### src/rtl/clk_div_ctrl.sv
// rtl/clk_div_ctrl.sv - run-time divisor/start/stop controller for the registered clock divider
// Divisor changes and stops take effect only at a period boundary, so clk_out never has a runt.
module clk_div_ctrl #(
   parameter int CNT_W   = 8,
   parameter int DEF_DIV = 5
) (
   input  logic             clk_in,
   input  logic             rst,
   input  logic             en,
   input  logic             cfg_valid,
   input  logic [CNT_W-1:0] cfg_div,
   output logic             cfg_ready,
   output logic             cfg_err,
   output logic             clk_out,
   output logic             tick,
   output logic             running,
   output logic [CNT_W-1:0] cur_div
);

   typedef enum logic [1:0] {IDLE, RUN, PEND} state_t;

   state_t           state, state_nxt;
   logic [CNT_W-1:0] cnt, cnt_nxt;
   logic [CNT_W-1:0] pend_div, pend_nxt;
   logic [CNT_W-1:0] div_nxt;
   logic [CNT_W:0]   half_nxt;
   logic             clk_nxt, tick_nxt, err_nxt;
   logic             xfer, legal, last;

   assign cfg_ready = (state != PEND);
   assign running   = (state != IDLE);
   assign xfer      = cfg_valid & cfg_ready;
   assign legal     = (cfg_div > CNT_W'(1));
   assign last      = (cnt == cur_div - CNT_W'(1));

   always_comb begin
      state_nxt = state;
      cnt_nxt   = cnt;
      pend_nxt  = pend_div;
      div_nxt   = cur_div;
      err_nxt   = xfer & ~legal;
      clk_nxt   = 1'b0;
      tick_nxt  = 1'b0;
      case (state)
         IDLE: begin
            cnt_nxt = '0;
            if (xfer && legal) div_nxt = cfg_div;
            if (en) state_nxt = RUN;
         end
         RUN: begin
            if (last) begin
               cnt_nxt = '0;
               // Stopping with a fresh divisor on the boundary: IDLE would accept it anyway.
               if (!en) begin
                  state_nxt = IDLE;
                  if (xfer && legal) div_nxt = cfg_div;
               end else if (xfer && legal) begin
                  state_nxt = PEND;
                  pend_nxt  = cfg_div;
               end
            end else begin
               cnt_nxt = cnt + CNT_W'(1);
               if (xfer && legal) begin
                  state_nxt = PEND;
                  pend_nxt  = cfg_div;
               end
            end
         end
         PEND: begin
            if (last) begin
               cnt_nxt   = '0;
               div_nxt   = pend_div;
               state_nxt = en ? RUN : IDLE;
            end else begin
               cnt_nxt = cnt + CNT_W'(1);
            end
         end
         default: state_nxt = IDLE;
      endcase

      // Waveform is decoded from next-cycle count/divisor so clk_out and tick are registered.
      half_nxt = ({1'b0, div_nxt} + (CNT_W+1)'(1)) >> 1;
      if (state_nxt != IDLE) begin
         clk_nxt  = ({1'b0, cnt_nxt} < half_nxt);
         tick_nxt = (cnt_nxt == '0);
      end
   end

   always_ff @(posedge clk_in) begin
      if (rst) begin
         state    <= IDLE;
         cnt      <= '0;
         pend_div <= CNT_W'(DEF_DIV);
         cur_div  <= CNT_W'(DEF_DIV);
         clk_out  <= 1'b0;
         tick     <= 1'b0;
         cfg_err  <= 1'b0;
      end else begin
         state    <= state_nxt;
         cnt      <= cnt_nxt;
         pend_div <= pend_nxt;
         cur_div  <= div_nxt;
         clk_out  <= clk_nxt;
         tick     <= tick_nxt;
         cfg_err  <= err_nxt;
      end
   end

endmodule

### config.mk
export PLATFORM = ihp-sg13g2
export DESIGN_NAME = clk_div_ctrl
export DESIGN_NICKNAME = d
export VERILOG_FILES = /design/src/rtl/clk_div_ctrl.sv
export SDC_FILE = /design/constraint.sdc
export NUM_CORES = 1
export LEC_CHECK = 0
export BUFFER_PORTS_ARGS = -buffer_cell sg13g2_buf_4
export CAP_MARGIN = 15
export CORE_UTILIZATION = 60
export CTS_BUF_LIST = sg13g2_buf_16
export DETAILED_ROUTE_END_ITERATION = 16
export PLACE_DENSITY = 0.92
export SETUP_SLACK_MARGIN = 0.05
export SYNTH_ARGS = -nofsm -noshare
export SYNTH_HDL_FRONTEND = slang
export SYNTH_SLANG_ARGS = --single-unit
### constraint.sdc
create_clock -name clk_in -period 4.6 [get_ports clk_in]
set_input_delay 0.92 -clock clk_in [delete_from_list [all_inputs] [get_ports clk_in]]
set_output_delay 0.92 -clock clk_in [all_outputs]
set_load 0.01 [all_outputs]
# Yosys cells after proc, flatten, opt, wreduce, memory -nomap -nowiden
# Index checks and enable logic that the tools add are counted.
# word_totals
ff_bits	29
input_bits	12
out_inout_bits	13
word_cells	46
# op_classes
addsub	3
order_cmp	2
n_eq_ne	5
n_mux	17
bitwise_logic	4
n_reduce_logical	8
# op_table
operator	count
two-way mux 8 bit	8
case mux 8 bit (3 select lines)	1
case mux 8 bit (2 select lines)	1
two-way mux 2 bit	5
adder 8 x 1 -> 9 bit, second input constant	1
adder 8 x 1 -> 8 bit, second input constant	1
equality test 8 bit	1
> comparator 8 x 1 -> 1 bit, second input constant	1
zero test 8 bit	1
less-than comparator 8 bit	1
subtractor 8 x 1 -> 8 bit, second input constant	1
case mux 2 bit (3 select lines)	1
!= test 2 bit, second input constant	2
nonzero test 2 bit	2
OR reduction 2 bit	2
AND 1 bit	2
equality test 2 x 1 -> 1 bit, second input constant	1
equality test 2 bit, second input constant	1
zero test 2 bit	1
NOT 1 bit	2
AND reduction 2 bit	1
logical AND 1 bit	1
two-way mux 1 bit	1

# Depth between registers and ports, before layout
# Gate-level depths: netlist of run 1.
# logic_depth
ltp_word	10
ltp_mapped	17
mapped_depth_nobuf	14

# Worst setup path after synthesis of run 1
# No wires, ideal clock.
# synth_path
path_type	input to register
start	input port cfg_div[3]
end	register clk_out
setup_time_ns	0.138
t_arrival_ns	2.478
required_ns	4.462
slack_ns	1.984
stages	13
path_buffers	1
path_cell_list	nor4_1 > nand2_1 > and2_1 > buf_4 > o21ai_1 > a21o_1 > a22oi_1 > a22oi_1 > nor2_1 > a221oi_1 > a21oi_1 > or4_1 > a221oi_1
# synth_via
elab_chain_len	9
word_cells_on_any_way	15
cone_classes	1 x add/sub; 2 x order compare; 8 x mux; 1 x bitwise; 3 x reduce/logical
# synth_lines
item	line_no	text
start, declared	11	input logic [CNT_W-1:0] cfg_div,
branches (longest 9 deep; another with adder 8 x 1 -> 9 bit)	n/a	
end signal, assigned	103	clk_out <= clk_nxt;
end, declared	14	output logic clk_out,
# Parallel ways; which one is timed is not known.
# A chain may end at the register's enable or synchronous reset.

# Worst setup path after layout of run 1
# Same ends and word-level chain as after synthesis.

==> impl_metrics.tcl, run 1 <==
set metrics [dict create \
    status "finished clean" \
    syn_area_um2 3940 \
    path_clk_slew_ns 0.02 \
    grt_usage_pct 8.91 \
    end_kind "flip-flop" \
    cp.required_ns 4.62 \
    fmax_mhz 350 \
    ys_warn_count 1 \
    rsz0062_at_grt "false" \
    worst-setup-path-type "input port to flip-flop" \
    drv_slew 0 \
    finalWirelength_um 8420 \
    relSlewSlack_pct 83.5 \
    seq_area_frac_synth_pct 36.0 \
    path_buf_inv 1 \
    place.gp.congestion 0.472 \
    grt_pass1_wl_um 13700 \
    maxCapViolations 0 \
    clock_latency_ns 0.16 \
    grt_pass1_vias 2073 \
    synthMuxAreaShare_pct 5.06 \
    drt_iter0_markers 285 \
    final_nets 353 \
    avgSynthCellArea_um2 14.0 \
    hold_viol_final 0 \
    synth_xor_area_share_pct 2.58 \
    final.period_utilization_pct 62.0 \
    worstHoldStart "pend_div[7]" \
    powerDensity_nw_per_um2 185 \
    die-area_um2 13500 \
    path_delay_family "compound AO/OA/AOI/OAI gates" \
    synth_area_leaders "dfrbpq_1 (36%), nor2_1 (5.3%), mux2_1 (5.1%), a21oi_1 (4.8%), a22oi_1 (4.4%)" \
    drt-pass1-iter-count 4 \
    cts_buffers 9 \
    cp_data_arrival_time_ns 2.87 \
    grt_max_degree 9 \
    ir_drop_uv 2450 \
    antenna_left 0 \
    final_cell_mix "nor2_1 (29), dfrbpq_1 (29), tiehi (29)" \
    critPathSlowestCell "a22oi_1" \
    period_needed_ns 2.85 \
    synth_comb_area_leader "simple AND/OR/NAND/NOR gates" \
    synth_cell_types 31 \
    cts_root_buffer "buf_16" \
    clk_path_buf_depth 2 \
    dpl_cell_area_um2 4440 \
    hpwl_um 6580 \
    cts_hold_buf 0 \
    fp.coreArea_um2 6400 \
    port_buffers 24 \
    whs_path_depth 2 \
    antenna_found_initial 0 \
    hold_path_end "pend_div[7]" \
    rr_startpoint "cur_div[2]" \
    crit_path_cell_trace "buf_4 > nor4_1 > nand2_1 > and2_1 > o21ai_1 > a21o_1 > a22oi_1 > a22oi_1 > a221oi_1 > nor3_1 > a21oi_1 > or4_1 > a221oi_1" \
    max_stage_delay_ns 0.24 \
    drc_errors 0 \
    cts-resized-gates 0 \
    dieHeight_um 116 \
    initial_core_util_pct 61.6 \
    io_pins 25 \
    yosysTopAreaCell "dfrbpq_1" \
    cts_tree "built" \
    critPathMaxFanout 8 \
    via_per_inst 6.63 \
    ff_latch_area_um2 1420 \
    synth-seq-cells 29 \
    fin_tns_setup_ns 0 \
    reg2regPathDepth 12 \
    avgRoutedWirePerCell_um 24.6 \
    fill_cells 296 \
    p_leak_nw 128 \
    power.total_w 0.000901 \
    synth-simple-area-share_pct 32.3 \
    worst_pin_slew_ns 0.413 \
    hold_class "flip-flop to flip-flop" \
    drive_gt1_share_pct 10.2 \
    synth-compound-area-share_pct 18.7 \
    cts_setup_buffers 0 \
    dieWidth_um 116 \
    drv_fanout 0 \
    clock_sink_count 29 \
    vias 2267 \
    htree_levels 3 \
    startpoint_type "input port" \
    overflow 0 \
    worst-r2r-setup-slack_ns 1.92 \
    n_tap_cell 0 \
    synthesis.instances 281 \
    r2r_end "clk_out" \
    setup_viol 0 \
    synth_top_area_share_pct 36.0 \
    row_count 21 \
    diodes 0 \
    fin_area_um2 4860 \
    syn_to_final_growth_pct 23.3 \
    skew_ns 0.00130 \
    multi_input_area_um2 2310 \
]
==> state kept, by name, indices dropped and copies added (netlist names) <==
register	flops
cfg_err	1
clk_out	1
cnt	8
cur_div	8
pend_div	8
state	2
tick	1
==> metrics by stage <==
stage / utilization (%) / std cells / hold WS [ns] / setup WS (ns)
2_1_floorplan: - / 309 / 0.357 / 1.98
4_1_cts: 75.9 / 342 / 0.393 / 1.84
5_1_grt: 75.9 / 342 / 0.403 / 1.68
3_3_place_gp: 69.3 / 330 / 0.378 / 1.81
3_5_place_dp: 69.3 / 330 / 0.383 / 1.70
6_report: 75.9 / 342 / 0.391 / 1.75
==> worst max path at each step <==
stage | startpoint | cells past startpoint | to | slack [ns]
detailed placement | cfg_div[3] | 13 | clk_out | 1.70
global route | cfg_div[3] | 13 | clk_out | 1.68
floorplan | cfg_div[3] | 13 | clk_out | 1.98
finish | cfg_div[3] | 13 | clk_out | 1.75
CTS | cfg_div[3] | 13 | clk_out | 1.84
global placement | cfg_div[3] | 13 | clk_out | 1.81
==> where the power goes <==
part / switching (W) / total [W] / internal (W)
Clock: 0.0000958 / 0.000381 / 0.000285
Sequential: 0.0000116 / 0.000371 / 0.000359
Combinational: 0.0000874 / 0.000149 / 0.0000616
Total: 0.000195 / 0.000901 / 0.000706
==> kinds of logic after synthesis <==
| kind of cell | after synthesis |
|---|---|
| AOI/OAI and AO/OA | 69 |
| xor gates and xnor gates | 7 |
| buffers and inverters | 26 |
| DFF | 29 |
| muxes | 11 |
| other | 1 |
| and+or+nand+nor | 138 |
==> worst register-to-register path, stage by stage (launching register included) <==
cell and delay, ns:
dfrbpq_1 0.24, nor4_2 0.25, xor2_1 0.18, a221oi_1 0.13, a21o_1 0.18, o21ai_1 0.36, nand3_1 0.23, a22oi_1 0.24
a221oi_1 0.09, nor3_1 0.18, a21oi_1 0.12, or4_1 0.22, a221oi_1 0.14
==> metal layers <==
metal	GRT usage (%)	up-vias	routed length, um
Metal1	-	1131	-
Metal2	25.7	1005	4450
Metal3	11.7	128	3320
Metal4	0.176	3	626
Metal5	0	-	24
==> synth_stat cells (all sizes together) <==
| master | count |
|---|---|
| and2 | 10 |
| a21oi | 21 |
| xnor2 | 2 |
| nor2b | 12 |
| a21o | 6 |
| and4 | 3 |
| nand2 | 22 |
| dfrbpq | 29 |
| a221oi | 11 |
| nor3 | 11 |
| xor2 | 5 |
| mux2 | 11 |
| o21ai | 15 |
| nand4 | 6 |
| nand2b | 4 |
| or2 | 9 |
| nor4 | 5 |
| tiehi | 1 |
| a22oi | 16 |
| nand3 | 10 |
| nor2 | 29 |
| buf | 11 |
| or4 | 3 |
| and3 | 6 |
| nand3b | 8 |
| inv | 15 |
==> layout make-up <==
| cell class | instances | share of cell area (%) |
|---|---|---|
| tie | 29 | 4.33 |
| clock buffer | 9 | 8.40 |
| clock inverter | 3 | 0.336 |
| inverter | 15 | 1.79 |
| multi-input combinational | 225 | 47.6 |
| sequential | 29 | 29.2 |
| timing repair buffer | 32 | 8.36 |
No activity file was read; power rests on OpenSTA's default activity.
==> run 2, diff against run 1 <==
==> constraint.sdc (replaced) <==
create_clock -name clk_in -period 3 [get_ports clk_in]
set_input_delay 0.6 -clock clk_in [delete_from_list [all_inputs] [get_ports clk_in]]
set_output_delay 0.6 -clock clk_in [all_outputs]
set_load 0.01 [all_outputs]
==> run 2 against run 1 <==
Via count up 4.3%. Non-clock buffer count fell by 1. Highest routed layer is now Metal4. Wire length grew 6.5%.
==> impl_metrics.tcl, run 2 (same netlist as run 1, synthesis figures left out) <==
set metrics [dict create \
    worst-setup-path-type "flip-flop to flip-flop" \
    period_needed_ns 2.76 \
    drc_errors 0 \
    hold_class "flip-flop to flip-flop" \
    multi_input_area_um2 2320 \
    reg2regPathDepth 12 \
    initial_core_util_pct 61.6 \
    n_tap_cell 0 \
    clock_sink_count 29 \
    worstHoldStart "pend_div[6]" \
    largestRegisters "cnt (8), cur_div (8), pend_div (8)" \
    relSlewSlack_pct 82.7 \
    fp.coreArea_um2 6400 \
    hold_viol_final 0 \
    ir_drop_uv 2240 \
    finalNonFillerCells 341 \
    ff_latch_area_um2 1420 \
    fin_hold_ws_ns 0.382 \
    grt_pass1_vias 2211 \
    worst-r2r-setup-slack_ns 0.24 \
    maxCapViolations 0 \
    overflow 0 \
    drt-pass1-iter-count 5 \
    syn_to_final_growth_pct 23.2 \
    max_stage_delay_ns 0.37 \
    final_cell_mix "dfrbpq_1 (29), tiehi (29), nor2_1 (28)" \
    clock_latency_ns 0.16 \
    antenna_found_initial 0 \
    drv_fanout 0 \
    via_per_inst 6.94 \
    grt_usage_pct 9.53 \
    clk_path_buf_depth 2 \
    critPathMostFrequentCell "a221oi_1" \
    skew_ns 0.000575 \
    die-area_um2 13500 \
    dp_cells 329 \
    cts_tree "built" \
    drt_iter0_markers 247 \
    drv_slew 0 \
    path_clk_slew_ns 0.02 \
    p_leak_nw 128 \
    drive_gt1_share_pct 10.6 \
    dieHeight_um 116 \
    row_count 21 \
    cp_data_arrival_time_ns 2.78 \
    startpoint_type "flip-flop" \
    diodes 0 \
    crit_start "cur_div[1]" \
    r2r_end "clk_out" \
    final_util_pct 75.9 \
    cp.required_ns 3.02 \
    fill_cells 291 \
    cts_root_buffer "buf_16" \
    io_pins 25 \
    place.gp.congestion 0.483 \
    setup_viol 0 \
    cts_buffers 9 \
    grt_max_degree 9 \
    end_kind "flip-flop" \
    avgRoutedWirePerCell_um 26.3 \
    grt_pass1_wl_um 14400 \
    cts_hold_buf 0 \
    dieWidth_um 116 \
    final.period_utilization_pct 92.1 \
    fin_tns_setup_ns 0 \
    fmax_mhz 362 \
    status "finished clean" \
    rr_startpoint "cur_div[1]" \
    port_buffers 24 \
    final_nets 352 \
    power.total_w 0.00139 \
    worst_pin_slew_ns 0.433 \
    hold_path_end "pend_div[6]" \
    htree_levels 3 \
    critPathMaxFanout 8 \
    rsz0062_at_grt "false" \
    whs_path_depth 2 \
    finalWirelength_um 8970 \
    crit_path_cell_trace "nor4_2 > xor2_1 > a221oi_1 > a21o_1 > o21ai_1 > nand3_1 > a22oi_1 > a221oi_1 > nor3_1 > a21oi_1 > or4_1 > a221oi_1" \
    antenna_left 0 \
    vias 2365 \
    hpwl_um 6910 \
    critPathSlowestCell "o21ai_1" \
    powerDensity_nw_per_um2 286 \
]
==> run 2: per-layer routing <==
metal / track usage (%) / part of all wire [%] / wire, um
Metal2: 26.6 / 51 / 4610
Metal3: 12.7 / 39 / 3530
Metal4: 0.878 / 9.3 / 830
Metal5: 0 / 0 / 0
==> run 2: worst max path at each step <==
stage / endpoint / cells after the start
final: clk_out / 12
after detailed placement: clk_out / 13
after floorplan: clk_out / 13
after CTS: clk_out / 12
after global routing: clk_out / 12
after global placement: clk_out / 13
==> run 2: area by class of cell <==
class	instances	area share, %
Inverter	15	1.79
Clock buffer	9	8.40
Clock inverter	3	0.336
Sequential cell	29	29.2
Multi-Input combinational cell	225	47.7
Tie cell	29	4.33
Timing Repair Buffer	31	8.22
==> run 2: repair_timing <==
| action | in CTS | in global routing |
|---|---|---|
| resized for setup | 0 | 1 |
| setup endpoints to repair | 0 | 1 |
| setup buffers | 0 | 0 |
==> run 2: through the flow <==
step	cell area [um^2]	worst slack (ns)
floorplan	4150	0.704
global placement	4430	0.411
detailed placement	4430	0.321
CTS	4850	0.345
global route	4860	0.0729
finish	4860	0.236
==> run 2: critical path: cells and delay by family, from the launching register on <==
family | cells | cell delay, ns
AO/OA/AOI/OAI | 7 | 1.28
XOR/XNOR | 1 | 0.19
AND/OR/NAND/NOR | 4 | 0.94
flip-flops | 1 | 0.23
==> run 2: where the power goes <==
| part | total (W) | internal, W | switching, W |
|---|---|---|---|
| combinational | 0.000232 | 0.0000946 | 0.000138 |
| clock | 0.000586 | 0.000437 | 0.000149 |
| sequential | 0.000569 | 0.000551 | 0.0000184 |
| total | 0.00139 | 0.00108 | 0.000305 |
==> run 3, diff against run 2 <==
--- a/config.mk
+++ b/config.mk
@@ -7,10 +7,10 @@
 export LEC_CHECK = 0
 export BUFFER_PORTS_ARGS = -buffer_cell sg13g2_buf_4
 export CAP_MARGIN = 15
-export CORE_UTILIZATION = 60
+export CORE_UTILIZATION = 55
 export CTS_BUF_LIST = sg13g2_buf_16
 export DETAILED_ROUTE_END_ITERATION = 16
-export PLACE_DENSITY = 0.92
+export PLACE_DENSITY_LB_ADDON = 0.05
 export SETUP_SLACK_MARGIN = 0.05
 export SYNTH_ARGS = -nofsm -noshare
 export SYNTH_HDL_FRONTEND = slang
==> run 3 against run 2 <==
Count of clock-buffer cells in the layout unchanged. Final cell count up 0.59%. Global-route usage down 0.97 points. Die area grew 6.3%. Sequential share of layout area is 0.065 points lower. Final area grew 0.22%. Clock skew rose by 0.0041 ns. Maximum frequency grew 7.6%. Clock power hardly changed. Sequential power is essentially flat. Critical path depth is the same. Critical path type unchanged. Critical endpoint unchanged.
==> impl_metrics.tcl, run 3 (same netlist as run 1, synthesis figures left out) <==
set metrics [dict create \
    drc_errors 0 \
    dieWidth_um 120 \
    fin_area_um2 4870 \
    path_buf_inv 0 \
    avgRoutedWirePerCell_um 24.1 \
    cts_tree "built" \
    finalNonFillerCells 343 \
    final_cell_mix "nor2_1 (29), dfrbpq_1 (29), tiehi (29)" \
    hold_path_end "pend_div[3]" \
    worst-r2r-setup-slack_ns 0.43 \
    switching_power_w 0.000296 \
    metal2_usage_pct 22.4 \
    skew_ns 0.00466 \
    final.period_utilization_pct 85.7 \
    fin_hold_ws_ns 0.383 \
    cts_setup_buffers 0 \
    max_stage_delay_ns 0.32 \
    largestRegisters "cnt (8), cur_div (8), pend_div (8)" \
    pwr-share-comb_pct 16.5 \
    status "finished clean" \
    p_clk_share_pct 42.3 \
    startpoint_type "flip-flop" \
    hpwl_um 6520 \
    seq_power_share_pct 41.2 \
    setup_viol 0 \
    row_count 22 \
    diodes 0 \
    hold_viol_final 0 \
    maxCapViolations 0 \
    path_delay_family "compound AO/OA/AOI/OAI gates" \
    reg2regPathDepth 12 \
    die-area_um2 14300 \
    fmax_mhz 389 \
    finalWirelength_um 8260 \
    drive_gt1_share_pct 10.2 \
    critPathMostFrequentCell "a221oi_1" \
    hold_class "flip-flop to flip-flop" \
    initial_core_util_pct 56.4 \
    path_clk_slew_ns 0.02 \
    drt-pass1-iter-count 4 \
    clock_sink_count 29 \
    cp_data_arrival_time_ns 2.59 \
    use_metal3_pct 13.0 \
    antenna_left 0 \
    worstHoldStart "pend_div[3]" \
    grt_usage_pct 8.56 \
    cts-resized-gates 0 \
    p_int_w 0.00108 \
    critPathSlowestCell "o21ai_1" \
    grt_pass1_vias 2161 \
    relSlewSlack_pct 85.7 \
    drv_fanout 0 \
    n_tap_cell 0 \
    overflow 0 \
    dieHeight_um 120 \
    worst_pin_slew_ns 0.357 \
    whs_path_depth 2 \
    rr_startpoint "cur_div[1]" \
    drv_slew 0 \
    ir_drop_uv 2940 \
    powerDensity_nw_per_um2 283 \
    crit_path_cell_trace "nor4_2 > xor2_1 > a221oi_1 > a21o_1 > o21ai_1 > nand3_1 > a22oi_1 > a221oi_1 > nor3_1 > a21oi_1 > or4_1 > a221oi_1" \
    fp.coreArea_um2 6990 \
    vias 2205 \
    dpl_cell_area_um2 4440 \
    antenna_found_initial 0 \
    cts_root_buffer "buf_16" \
    drt_iter0_markers 196 \
    grt-busiest-layer "Metal2" \
    critPathMaxFanout 8 \
    power_switching_share_pct 21.4 \
    clock_latency_ns 0.16 \
    cts_buffers 9 \
    place.gp.congestion 0.500 \
    io_pins 25 \
    grt_max_degree 9 \
    htree_levels 3 \
    rsz0062_at_grt "false" \
    port_buffers 24 \
    final_nets 354 \
    period_needed_ns 2.57 \
    syn_to_final_growth_pct 23.5 \
    grt_pass1_wl_um 13600 \
    worst-setup-path-type "flip-flop to flip-flop" \
    cp.required_ns 3.02 \
    cts_hold_buf 0 \
    clk_path_buf_depth 2 \
    via_per_inst 6.43 \
    use_metal4_pct 0 \
    p_leak_nw 162 \
    dp_cells 331 \
    fin_tns_setup_ns 0 \
    r2r_end "clk_out" \
    end_kind "flip-flop" \
]
## run 3: worst reg2reg max path: cells and delay by family (launching register included)
kind	cells	stage delay [ns]
AO/OA/AOI/OAI	7	1.18
XOR/XNOR	1	0.18
flip-flops	1	0.22
AND/OR/NAND/NOR	4	0.86
## run 3: routing by layer
metal,vias to the layer above,wire (um)
Metal5,-,0
Metal4,0,420
Metal3,80,3510
Metal2,993,4330
Metal1,1132,-
## run 3: power by group through the flow
| stage | sequential [W] | combinational (W) | clock [W] |
|---|---|---|---|
| after floorplan | 0.000569 | 0.000156 | 0 |
| after global placement | 0.000572 | 0.000222 | 0 |
| after detailed placement | 0.000572 | 0.000222 | 0 |
| after CTS | 0.000569 | 0.000224 | 0.000590 |
| after global routing | 0.000571 | 0.000252 | 0.000609 |
| final | 0.000569 | 0.000227 | 0.000584 |
## run 3: worst max path at each step
stage                     startpoint       to  slack [ns]  cells after the start
after global routing      cur_div[1]  clk_out        0.22                     12
after CTS                 cur_div[1]  clk_out        0.47                     12
final                     cur_div[1]  clk_out        0.43                     12
after floorplan           cfg_div[3]  clk_out        0.70                     13
after global placement    cfg_div[3]  clk_out        0.38                     13
after detailed placement  cfg_div[3]  clk_out        0.38                     13
## run 3: cell type report
cell class / instances / area [um^2]
multi-input combinational: 225 / 2310
fill: 359 / 2120
sequential: 29 / 1420
timing repair buffer: 33 / 414
clock buffer: 9 / 408
tie: 29 / 210
inverter: 15 / 87.1
clock inverter: 3 / 16.3
## run 3: through the flow
step / power [W] / setup slack (ns) / util [%]
6_report: 0.00138 / 0.430 / 69.7
5_1_grt: 0.00143 / 0.222 / 69.7
4_1_cts: 0.00138 / 0.475 / 69.7
3_5_place_dp: 0.000795 / 0.383 / 63.6
3_3_place_gp: 0.000793 / 0.384 / 63.6
2_1_floorplan: 0.000724 / 0.704 / -
